[config.mk]
export PLATFORM = asap7
export DESIGN_NAME = note_scroller
export DESIGN_NICKNAME = d
export VERILOG_FILES = /design/src/rtl/note_scroller.sv
export SDC_FILE = /design/constraint.sdc
export NUM_CORES = 1
export LEC_CHECK = 0
export BUFFER_PORTS_ARGS = -buffer_cell BUFx2_ASAP7_75t_R
export CAP_MARGIN = 15
export CORE_MARGIN = 1
export CORE_UTILIZATION = 52
export CORNER = TC
export DETAILED_ROUTE_END_ITERATION = 7
export GPL_TIMING_DRIVEN = 0
export PLACE_DENSITY = 0.78
export SLEW_MARGIN = 10
export SYNTH_ARGS = -nofsm -noshare
export SYNTH_HDL_FRONTEND = slang
export SYNTH_SLANG_ARGS = --single-unit
[constraint.sdc]
# times in ps, capacitances in fF
create_clock -name clk -period 380 [get_ports clk]
set_input_delay 57 -clock clk [delete_from_list [all_inputs] [get_ports clk]]
set_output_delay 57 -clock clk [all_outputs]
set_load 1 [all_outputs]
[src/rtl/note_scroller.sv]
// note_scroller: falling-note matrix, pad-strike judge and score/combo keeper.
//
// Each synchronized rising edge of clk32 (a "step") scrolls the note matrix
// down one row and injects a pseudo-random row at the top. Drum-pad strikes
// are judged against the bottom (hit) row.
//
// Ports:
//   clk, rst_n   system clock, asynchronous active-low reset
//   clk32        step clock from the 32 pps generator (asynchronous)
//   stop         1 = paused: steps and strikes ignored, outputs hold
//   nivel2       level 2 density (emit every other step)
//   nivel3       level 3 density (emit every step), priority over nivel2
//   pad          raw drum-pad levels, active-high, one bit per lane
//   notes        note matrix, row r at [r*LANES +: LANES], row 0 on top
//   hit_pulse    one-cycle pulse on at least one correct strike
//   miss_pulse   one-cycle pulse on a wrong strike or an escaped note
//   score        saturating score counter
//   combo        saturating consecutive-hit counter
//
// Build option: define COMBO_BONUS_EN to score 2 per hit lane once the
// combo (before increment) has reached 8.
module note_scroller #(
    parameter int unsigned LANES   = 4,
    parameter int unsigned ROWS    = 8,
    parameter int unsigned SCORE_W = 10,
    parameter int unsigned COMBO_W = 6,
    parameter logic [15:0] SEED    = 16'hACE1
) (
    input  logic                    clk,
    input  logic                    rst_n,
    input  logic                    clk32,
    input  logic                    stop,
    input  logic                    nivel2,
    input  logic                    nivel3,
    input  logic [LANES-1:0]        pad,
    output logic [ROWS*LANES-1:0]   notes,
    output logic                    hit_pulse,
    output logic                    miss_pulse,
    output logic [SCORE_W-1:0]      score,
    output logic [COMBO_W-1:0]      combo
);

    localparam int unsigned NW = ROWS * LANES;
    localparam int unsigned HB = (ROWS - 1) * LANES;
    localparam int unsigned PW = SCORE_W + 2;
    localparam logic [15:0] LFSR_TAPS = 16'hB400;
    localparam logic [SCORE_W-1:0] SCORE_MAX = '1;
    localparam logic [COMBO_W-1:0] COMBO_MAX = '1;

    // Synchronizers and edge-detect history
    logic             clk32_s1_q, clk32_s2_q, clk32_prev_q;
    logic             clk32_s1_d, clk32_s2_d, clk32_prev_d;
    logic [LANES-1:0] pad_s1_q, pad_s2_q, pad_prev_q;
    logic [LANES-1:0] pad_s1_d, pad_s2_d, pad_prev_d;

    // Game state
    logic [NW-1:0]      notes_q, notes_d;
    logic [SCORE_W-1:0] score_q, score_d;
    logic [COMBO_W-1:0] combo_q, combo_d;
    logic               hit_q, hit_d;
    logic               miss_q, miss_d;
    logic [15:0]        lfsr_q, lfsr_d;
    logic [1:0]         step_cnt_q, step_cnt_d;

    // Combinational helpers
    logic             step_c;
    logic [LANES-1:0] strike_c;
    logic [LANES-1:0] hit_row_c, h_c, w_c, left_c;
    logic [PW-1:0]    pts_c, sum_c;
    logic [15:0]      lfsr_next_c;
    logic             emit_c;

    always_ff @(posedge clk or negedge rst_n) begin
        if (!rst_n) begin
            clk32_s1_q   <= 1'b0;
            clk32_s2_q   <= 1'b0;
            clk32_prev_q <= 1'b0;
            pad_s1_q     <= '0;
            pad_s2_q     <= '0;
            pad_prev_q   <= '0;
            notes_q      <= '0;
            score_q      <= '0;
            combo_q      <= '0;
            hit_q        <= 1'b0;
            miss_q       <= 1'b0;
            lfsr_q       <= SEED;
            step_cnt_q   <= 2'd0;
        end else begin
            clk32_s1_q   <= clk32_s1_d;
            clk32_s2_q   <= clk32_s2_d;
            clk32_prev_q <= clk32_prev_d;
            pad_s1_q     <= pad_s1_d;
            pad_s2_q     <= pad_s2_d;
            pad_prev_q   <= pad_prev_d;
            notes_q      <= notes_d;
            score_q      <= score_d;
            combo_q      <= combo_d;
            hit_q        <= hit_d;
            miss_q       <= miss_d;
            lfsr_q       <= lfsr_d;
            step_cnt_q   <= step_cnt_d;
        end
    end

    // Input conditioning: 2-flop synchronizers keep running even while paused
    always_comb begin
        clk32_s1_d   = clk32;
        clk32_s2_d   = clk32_s1_q;
        clk32_prev_d = clk32_s2_q;
        pad_s1_d     = pad;
        pad_s2_d     = pad_s1_q;
        pad_prev_d   = pad_s2_q;
        step_c       = clk32_s2_q & ~clk32_prev_q;
        strike_c     = pad_s2_q & ~pad_prev_q;
    end

    // Strike judging, scroll, LFSR and counters
    always_comb begin
        notes_d    = notes_q;
        score_d    = score_q;
        combo_d    = combo_q;
        hit_d      = 1'b0;
        miss_d     = 1'b0;
        lfsr_d     = lfsr_q;
        step_cnt_d = step_cnt_q;

        hit_row_c = notes_q[NW-1 -: LANES];
        h_c       = strike_c & hit_row_c;
        w_c       = strike_c & ~hit_row_c;
        left_c    = hit_row_c & ~h_c;

        pts_c = '0;
        for (int unsigned l = 0; l < LANES; l++) begin
            pts_c = pts_c + PW'(h_c[l]);
        end
`ifdef COMBO_BONUS_EN
        if (combo_q >= COMBO_W'(8)) begin
            pts_c = pts_c << 1;
        end
`endif
        sum_c = PW'(score_q) + pts_c;

        lfsr_next_c = lfsr_q[0] ? ((lfsr_q >> 1) ^ LFSR_TAPS) : (lfsr_q >> 1);
        // step_cnt==0 implies step_cnt[0]==0, so the level rules reduce to an OR
        emit_c = nivel3 | (nivel2 & ~step_cnt_q[0]) | (step_cnt_q == 2'd0);

        if (!stop) begin
            if (h_c != '0) begin
                hit_d   = 1'b1;
                score_d = (sum_c > PW'(SCORE_MAX)) ? SCORE_MAX : SCORE_W'(sum_c);
                combo_d = (combo_q == COMBO_MAX) ? COMBO_MAX : combo_q + COMBO_W'(1);
            end
            if (w_c != '0) begin
                miss_d  = 1'b1;
                combo_d = '0;
            end
            notes_d[NW-1 -: LANES] = left_c;

            // Hits are cleared before the escape check, so a same-cycle hit is not a miss
            if (step_c) begin
                if (left_c != '0) begin
                    miss_d  = 1'b1;
                    combo_d = '0;
                end
                lfsr_d     = lfsr_next_c;
                step_cnt_d = step_cnt_q + 2'd1;
                notes_d    = {notes_q[HB-1:0], emit_c ? lfsr_next_c[LANES-1:0] : LANES'(0)};
            end
        end
    end

    assign notes      = notes_q;
    assign score      = score_q;
    assign combo      = combo_q;
    assign hit_pulse  = hit_q;
    assign miss_pulse = miss_q;

endmodule

Word-level counts from Yosys, hierarchy flattened. Index checks and enable logic that the tools add are counted.

Equality and inequality tests: 1. $lt $le $gt $ge: 1. Muxes and demuxes: 15. Reduce and logical (&&, ||, !) cells: 6. $add $sub $neg: 6. Bitwise operators: 15.

Operators by type and width (count): $mux W32 (1); $mux W6 (5); $and A4 B4 Y4 (4); $mux W16 (1); $not A4 Y4 (3); $reduce_bool A4 Y1 (3); $add A10 B4 Y11 (1); $gt A11 B10 Y1 const B (1); $mux W10 (1); $add A6 B1 Y6 const B (1); $eq A6 B6 Y1 const B (1); $mux W1 (6); $add A3 B1 Y4 (1); $mux W4 (1); $not A3 Y4 (1); $reduce_and A2 Y1 (2); $add A2 B1 Y3 (1); $not A1 Y1 (3); $add A1 B1 Y2 (1); $add A2 B1 Y2 const B (1); $and A1 B1 Y1 (2); $logic_not A2 Y1 (1); $or A1 B1 Y1 (2).

Input bits: 10. Register bits: 83. Word-level logic and storage cells: 58.

Logic depth before layout (Yosys ltp). Gate-level depths: netlist of run 1.

Word-level depth: 9. Mapped depth: 11.

Least setup slack after synthesis of run 1. OpenSTA, ideal clock, no wires.

Kind: register -> register. Start: reg pad_s2_q[2], in the netlist pad_prev_d[2]. End: reg score_q[9], in the netlist score[9]. Data required time: 353.3 ps. Path slack: -31.0 ps. Clock period less this slack: 411.0 ps. Stages on the path, launching flop included: 12. Arrival time: 384.3 ps. Path through: DFFASRHQNx1 INVx1 AND3x1 FAx1 FAx1 INVx1 FAx1 INVx1 OR2x2 OR2x2 OR4x1 NAND2x1.

Longest elaborated chain between the ends: 7.

Ends and longest elaborated chain: start: declaration (line 53) `logic [LANES-1:0] pad_s1_q, pad_s2_q, pad_prev_q;`; start signal: assignment (line 93) `pad_s2_q <= pad_s2_d;`; $and A4 B4 Y4 (*) (line 114) `strike_c = pad_s2_q & ~pad_prev_q;`; $and A4 B4 Y4 (*) (line 128) `h_c = strike_c & hit_row_c;`; $add A2 B1 Y3 (line 134) `pts_c = pts_c + PW'(h_c[l]);`; $add A3 B1 Y4 (line 134); $add A10 B4 Y11 (line 141) `sum_c = PW'(score_q) + pts_c;`; $gt A11 B10 Y1 (line 150) `score_d = (sum_c > PW'(SCORE_MAX)) ? SCORE_MAX : SCORE_W'(sum_c);`; $mux W10 (line 150); end signal: assignment (line 96) `score_q <= score_d;`; end: declaration (line 58) `logic [SCORE_W-1:0] score_q, score_d;`.

Every way passes the cells marked *; elsewhere a longest branch is shown, timed or not. A chain may end at the register's enable or synchronous reset.

Final worst setup path of run 1.
Start: reg pad_s2_q[0], in the netlist pad_prev_d[0]. End: reg score_q[8], in the netlist score[8].

Longest elaborated chain between the ends: 8.

Ends and longest elaborated chain (line): $and A4 B4 Y4 (*) (114); $and A4 B4 Y4 (*) (128); $add A1 B1 Y2 (134); $add A2 B1 Y3 (134); $add A3 B1 Y4 (134); $add A10 B4 Y11 (141); $gt A11 B10 Y1 (150); $mux W10 (150).

Marks and branches as above.

==> summary.txt, run 1 <==
Clock sinks -> 83
Worst Tran Pin Value -> 69.9 ps
Relative slew slack -> 78.2%
Vias per cell -> 6.10
Top cell type's share of synthesized area -> 57.1%
TritonCTS clock tree -> done
Top Ports -> 60
FF+latch count, synth -> 83
Fin crit share -> 108%
Max Cap Viol -> 0
Final hold vios -> 0
Worst-Skew Late Latency -> 66 ps
Worst Hold Launch -> pad[2]
Fin util -> 67.7%
Die W -> 12.3 um
Max FO, Critical Path -> 3
Syn-to-layout area delta -> 26.1%
Remaining global-route overflow -> 0
Post-synthesis sequential area ratio -> 57.1%
Share of cells above drive strength 1 -> 36.1%
Final WS setup -> -30.8 ps
Mapped Area -> 55.1 um2
I/O Buffers -> 59
Startpoint Class -> flop
Most common cell in the netlist -> DFFASRHQNx1
Origin of the worst setup path -> pad_prev_d[0]
Crit end category -> flop
Core area -> 102 um2
GP Congestion -> 0.504
Die area -> 151 um2
Initial Util -> 53.7%
Layout Nets -> 549
DRC -> 0
Pins Over Slew Limit -> 0
Routed len/inst -> 1.61 um
GRT Overall Usage -> 8.27%
Top_reg_cell synth -> DFFASRHQNx1
Reg2reg start -> pad_prev_d[0]
Max clock buf depth -> 2
Htree depth -> 3
Violated checks -> negative setup slack
Combinational share of power -> 29.6%
Internal power -> 408 uW
Antenna-violating nets left -> 0
Area leader, netlist -> DFFASRHQNx1
First-pass GRT wire length -> 1630 um
Outcome -> complete, but fails checks
Leak pwr -> 0.0475 uW
Total number of vias -> 3,744
Drt first pass iters -> 3
Final setup fails -> 10
Post-Synthesis Cells -> 354
Placed cell count -> 571
RSZ-0062 raised after global routing -> true
Sw frac -> 34.0%
DRT M2 WL -> 340 um
Cts bufs inserted -> 9
WS Path Type -> flop to flop
Worst hold path type -> input port to flop
Peak VDD IR -> 3.33 mV
Distinct cell type count after synthesis -> 30
Synth area leaders -> DFFASRHQNx1, OA21x2, NAND2x1, INVx1, AOI21x1
Dpl hpwl -> 712 um
Clock Tree Root -> BUFx2
Initial drt markers -> 111
Clk pin slew, worst setup/hold paths -> 41 ps
Largest net degree at the start of global routing -> 42
P per Cell Area -> 8910 nW/um2
Post-Route WL -> 991 um
Pre-CTS setup slack -> -57.1 ps
# rows -> 37
P_sw -> 211 uW
Worst hold slack -> 17.2 ps
Antenna cells -> 0
Avg Cell Area, Syn -> 0.156 um2
Final Skew -> 7.39 ps
Die height -> 12.3 um
WL M4 -> 104 um
Ys async rst share -> 100%
Cell area after layout -> 69.4 um2
WP data required -> 450 ps
Vias in the first global route -> 3,553
DP Area -> 65.9 um2
Synth warn -> 1
Worst path arrival time -> 480 ps
M3 WL -> 515 um
List of most frequent post-synthesis cells -> DFFASRHQNx1, INVx1, OA21x2
Clock share of power -> 19.2%
Non-filler cells in the finished layout -> 614
Fmax -> 2.43 GHz
Post-route minimum period -> 411 ps
Seq pwr share -> 51.2%
Fill count -> 552
Uppermost layer routed -> M5
[final timing paths]
check | to | slack [ps] | cells after the start
max in group asynchronous | lfsr_q[5] | 308 | 3
min in group asynchronous | score[3] | 18 | 3
min reg2reg | pad_prev_d[0] | 37 | 1
max reg2reg | score[8] | -31 | 11
min | pad_s1_q[2] | 17 | 3
max | score[8] | -31 | 11
[layout make-up]
type / count / area, um2 / area share [%]
buffer: 14 / 1.11 / 1.60
tap: 74 / 2.16 / 3.11
timing repair buffer: 89 / 7.35 / 10.6
sequential: 83 / 31.5 / 45.3
multi-input combinational: 187 / 19.5 / 28.1
clock buffer: 10 / 0.729 / 1.05
tie: 83 / 3.63 / 5.23
inverter: 69 / 3.12 / 4.49
clock inverter: 5 / 0.365 / 0.525
[what timing repair did]
action                                 in CTS  in global routing
setup endpoints to repair                  10                 10
pin swaps                                  14                  7
resized for setup                           3                  0
hold buffers                               10                  2
setup buffers                              13                  3
endpoints found under the hold margin      16                  2
[placed cells by master, fill, tap and decap left out, types with 8 or more instances in the layout]
cell type | netlist | final
TIEHIx1 | 1 | 83
BUFx2 | 12 | 92
DFFASRHQNx1 | 83 | 83
AO21x1 | 19 | 19
BUFx3 | 1 | 18
AND2x2 | 15 | 15
NAND2x1 | 35 | 35
INVx1 | 66 | 62
OA21x2 | 36 | 36
OR3x1 | 8 | 8
AOI21x1 | 15 | 15
[state kept, by name, summed over array words and instances (netlist names), 2 cells and up]
signal	count
notes	32
lfsr_q	16
pad_prev_d	4
pad_prev_q	4
score	10
combo	6
step_cnt_q	2
pad_s1_q	4
[power groups by stage]
stage | logic, uW | registers, uW | clock network, uW
finish | 183 | 317 | 119
global route | 193 | 320 | 127
CTS | 181 | 316 | 120
detailed placement | 171 | 325 | 0
global placement | 167 | 324 | 0
floorplan | 119 | 319 | 0
[logic make-up after synthesis]
kind of cell               share of synthesized area [%]
and+or+nand+nor                                     14.4
xor gates and xnor gates                            2.38
adders and majority gates                           1.35
other                                             0.0794
DFF                                                 57.1
AOI/OAI and AO/OA                                   17.1
buffers and inverters                               7.57
[through the flow]
stage / power, uW / setup TNS (ps)
2_1_floorplan: 438 / -54.9
3_3_place_gp: 491 / -283
3_5_place_dp: 496 / -343
4_1_cts: 618 / -312
5_1_grt: 640 / -333
6_report: 619 / -203
[worst max-delay path, cell delays in order, from the launching register on]
cell and delay (ps):
DFFASRHQNx1 75, INVx2 14, AND3x4 26, FAx1 69
FAx1 32, INVx1 23, FAx1 30, INVx1 19
OR2x2 30, OR2x2 27, OR5x1 48, OA21x2 20
[metal layers]
metal  up-vias  global-route usage [%]
M3         224                    17.2
M5           0                    2.61
M1        1403                       -
M6           0                       0
M7           -                       0
M4          35                    3.06
M2        2082                    17.8
Power figures use the tool's default switching activity.
==> run 2, diff against run 1 <==
- CELL_PAD_IN_SITES_DETAIL_PLACEMENT: unset -> 0
- CELL_PAD_IN_SITES_GLOBAL_PLACEMENT: unset -> 2
- CORE_UTILIZATION: 52 -> 36
- PLACE_DENSITY: 0.78 -> unset
- PLACE_DENSITY_LB_ADDON: unset -> 0.1
==> summary.txt, run 2 (same netlist as run 1, synthesis figures left out) <==
Register area -> 31.5 um2 (unchanged)
M3 WL -> 492 um (-4.5%)
Vias in the first global route -> 3,510 (-1.2%)
Internal power -> 441 uW (+7.9%)
Total number of vias -> 3,594 (-4.0%)
Final WS setup -> -24.2 ps (+6.58 ps)
Fin crit share -> 106% (-1.7 points)
Initial drt markers -> 132 (+19%)
Final Skew -> 4.19 ps (-3.19 ps)
Sw frac -> 31.7% (-2.3 points)
Htree depth -> 3 (unchanged)
Crit end category -> flop
Clk pin slew, worst setup/hold paths -> 24 ps (-17 ps)
Worst-Skew Late Latency -> 64 ps (-3 ps)
Share of cells above drive strength 1 -> 35.0% (-1.1 points)
Post-route minimum period -> 404 ps (-6.58 ps)
RSZ-0062 raised after global routing -> true
Remaining global-route overflow -> 0 (unchanged)
Syn-to-layout area delta -> 26.7%
Clock sinks -> 83 (unchanged)
Relative slew slack -> 78.7% (+0.56 points)
Cts bufs inserted -> 9 (unchanged)
Clock Tree Root -> BUFx4
Startpoint Class -> flop
Max Cap Viol -> 0 (unchanged)
Largest net degree at the start of global routing -> 33 (-21%)
Worst hold path type -> input port to flop
Max clock buf depth -> 2 (unchanged)
Layout Nets -> 542 (-1.3%)
# rows -> 45 (+22%)
P per Cell Area -> 9250 nW/um2 (+3.8%)
Vias per cell -> 5.78 (-5.2%)
Final hold vios -> 0 (unchanged)
First-pass GRT wire length -> 1690 um (+4.0%)
Violated checks -> negative setup slack
Top Ports -> 60 (unchanged)
Peak VDD IR -> 1.93 mV (-42%)
Combinational share of power -> 27.9% (-1.7 points)
Clock share of power -> 23.0% (+3.8 points)
Die height -> 14.4 um (+17%)
Seq pwr share -> 49.2% (-2.0 points)
Routed len/inst -> 1.65 um (+2.0%)
Final setup fails -> 8 (-2)
Multi-input logic area -> 19.4 um2 (-0.60%)
Pre-CTS setup slack -> -56.6 ps (+0.438 ps)
Fmax -> 2.47 GHz (+1.6%)
Dpl hpwl -> 760 um (+6.7%)
Drt first pass iters -> 4 (+1)
Non-filler cells in the finished layout -> 622 (+1.3%)
Antenna cells -> 0 (unchanged)
TritonCTS clock tree -> done
Pins Over Slew Limit -> 0 (unchanged)
GP Congestion -> 0.507 (+0.60%)
Fill count -> 853 (+55%)
Outcome -> complete, but fails checks
I/O Buffers -> 59 (unchanged)
Max FFs per register -> 32 (unchanged)
Initial Util -> 36.8% (-17 points)
Most frequent cells in the layout -> DFFASRHQNx1, TIEHIx1, BUFx2
Worst hold slack -> 8.44 ps (-8.79 ps)
Die W -> 14.4 um (+17%)
P_sw -> 204 uW (-3.0%)
DRT M2 WL -> 419 um (+23%)
Fin util -> 46.6% (-21 points)
Max FO, Critical Path -> 4 (+1)
DRC -> 0 (unchanged)
WP data required -> 426 ps (-24 ps)
Post-Route WL -> 1020 um (+3.3%)
WS Path Type -> flop to flop
Die area -> 206 um2 (+37%)
Uppermost layer routed -> M5
Placed cell count -> 588 (+3.0%)
Worst Tran Pin Value -> 68.1 ps (-1.80 ps)
WL M4 -> 66 um (-37%)
Core area -> 150 um2 (+46%)
GRT Overall Usage -> 6.37% (-1.9 points)
Worst path arrival time -> 450 ps (-30 ps)
Antenna-violating nets left -> 0 (unchanged)
Leak pwr -> 0.0475 uW (about the same)
run 2: power by group through the flow:
stage / logic, uW / registers [uW] / clock network, uW
after floorplan: 119 / 319 / 0
after global placement: 169 / 325 / 0
after detailed placement: 173 / 325 / 0
after CTS: 182 / 317 / 153
after global routing: 191 / 321 / 162
final: 180 / 317 / 148
run 2: worst max-delay path, cell delays in order (launching register included):
cell and delay [ps]:
DFFASRHQNx1 70, INVx2 14, AND3x1 31, FAx1 59, FAx1 31, INVx1 22, FAx1 30, INVx1 18
OR2x2 29, OR2x2 29, OR4x1 38, NAND2x1 12
run 2: per-stage QoR:
step	power, uW	setup TNS, ps	cell area [um2]
floorplan	438	-54.9	58.7
global placement	494	-323	65.6
detailed placement	497	-338	66.6
CTS	652	-229	69.7
global route	674	-285	69.8
finish	645	-104	69.8
run 2: final cells by class:
class	count	area share [%]
sequential	83	45.1
clock inverter	2	0.209
inverter	69	4.47
timing repair buffer	82	9.93
tap	90	3.76
buffer	14	1.59
clock buffer	12	1.92
tie	83	5.20
multi-input combinational	187	27.8
run 2: final timing paths:
check	to	startpoint	cells after the start	slack, ps
worst min-delay path	pad_s1_q[0]	pad[0]	2	8
min in group asynchronous	notes[13]	rst_n	3	16
max in group asynchronous	lfsr_q[11]	rst_n	4	289
worst max-delay path	score[9]	pad_prev_d[0]	11	-24
worst min register to register	pad_prev_d[0]	pad_s1_q[0]	1	44
worst max register to register	score[9]	pad_prev_d[0]	11	-24
run 2: layer usage:
metal / vias to the layer above / global-route usage (%)
M7: - / 0
M6: 0 / 0
M2: 2022 / 14.3
M4: 46 / 2.32
M5: 0 / 3.01
M1: 1388 / -
M3: 138 / 11.9
run 2: repair_timing:
action                                  4_1_cts  5_1_grt
setup buffers                                12        1
gates cloned                                  0        0
resized for setup                             2        0
pin swaps                                    13        3
hold endpoints to repair                      9        0
endpoints found under the setup margin       10       10
hold buffers                                  7        0
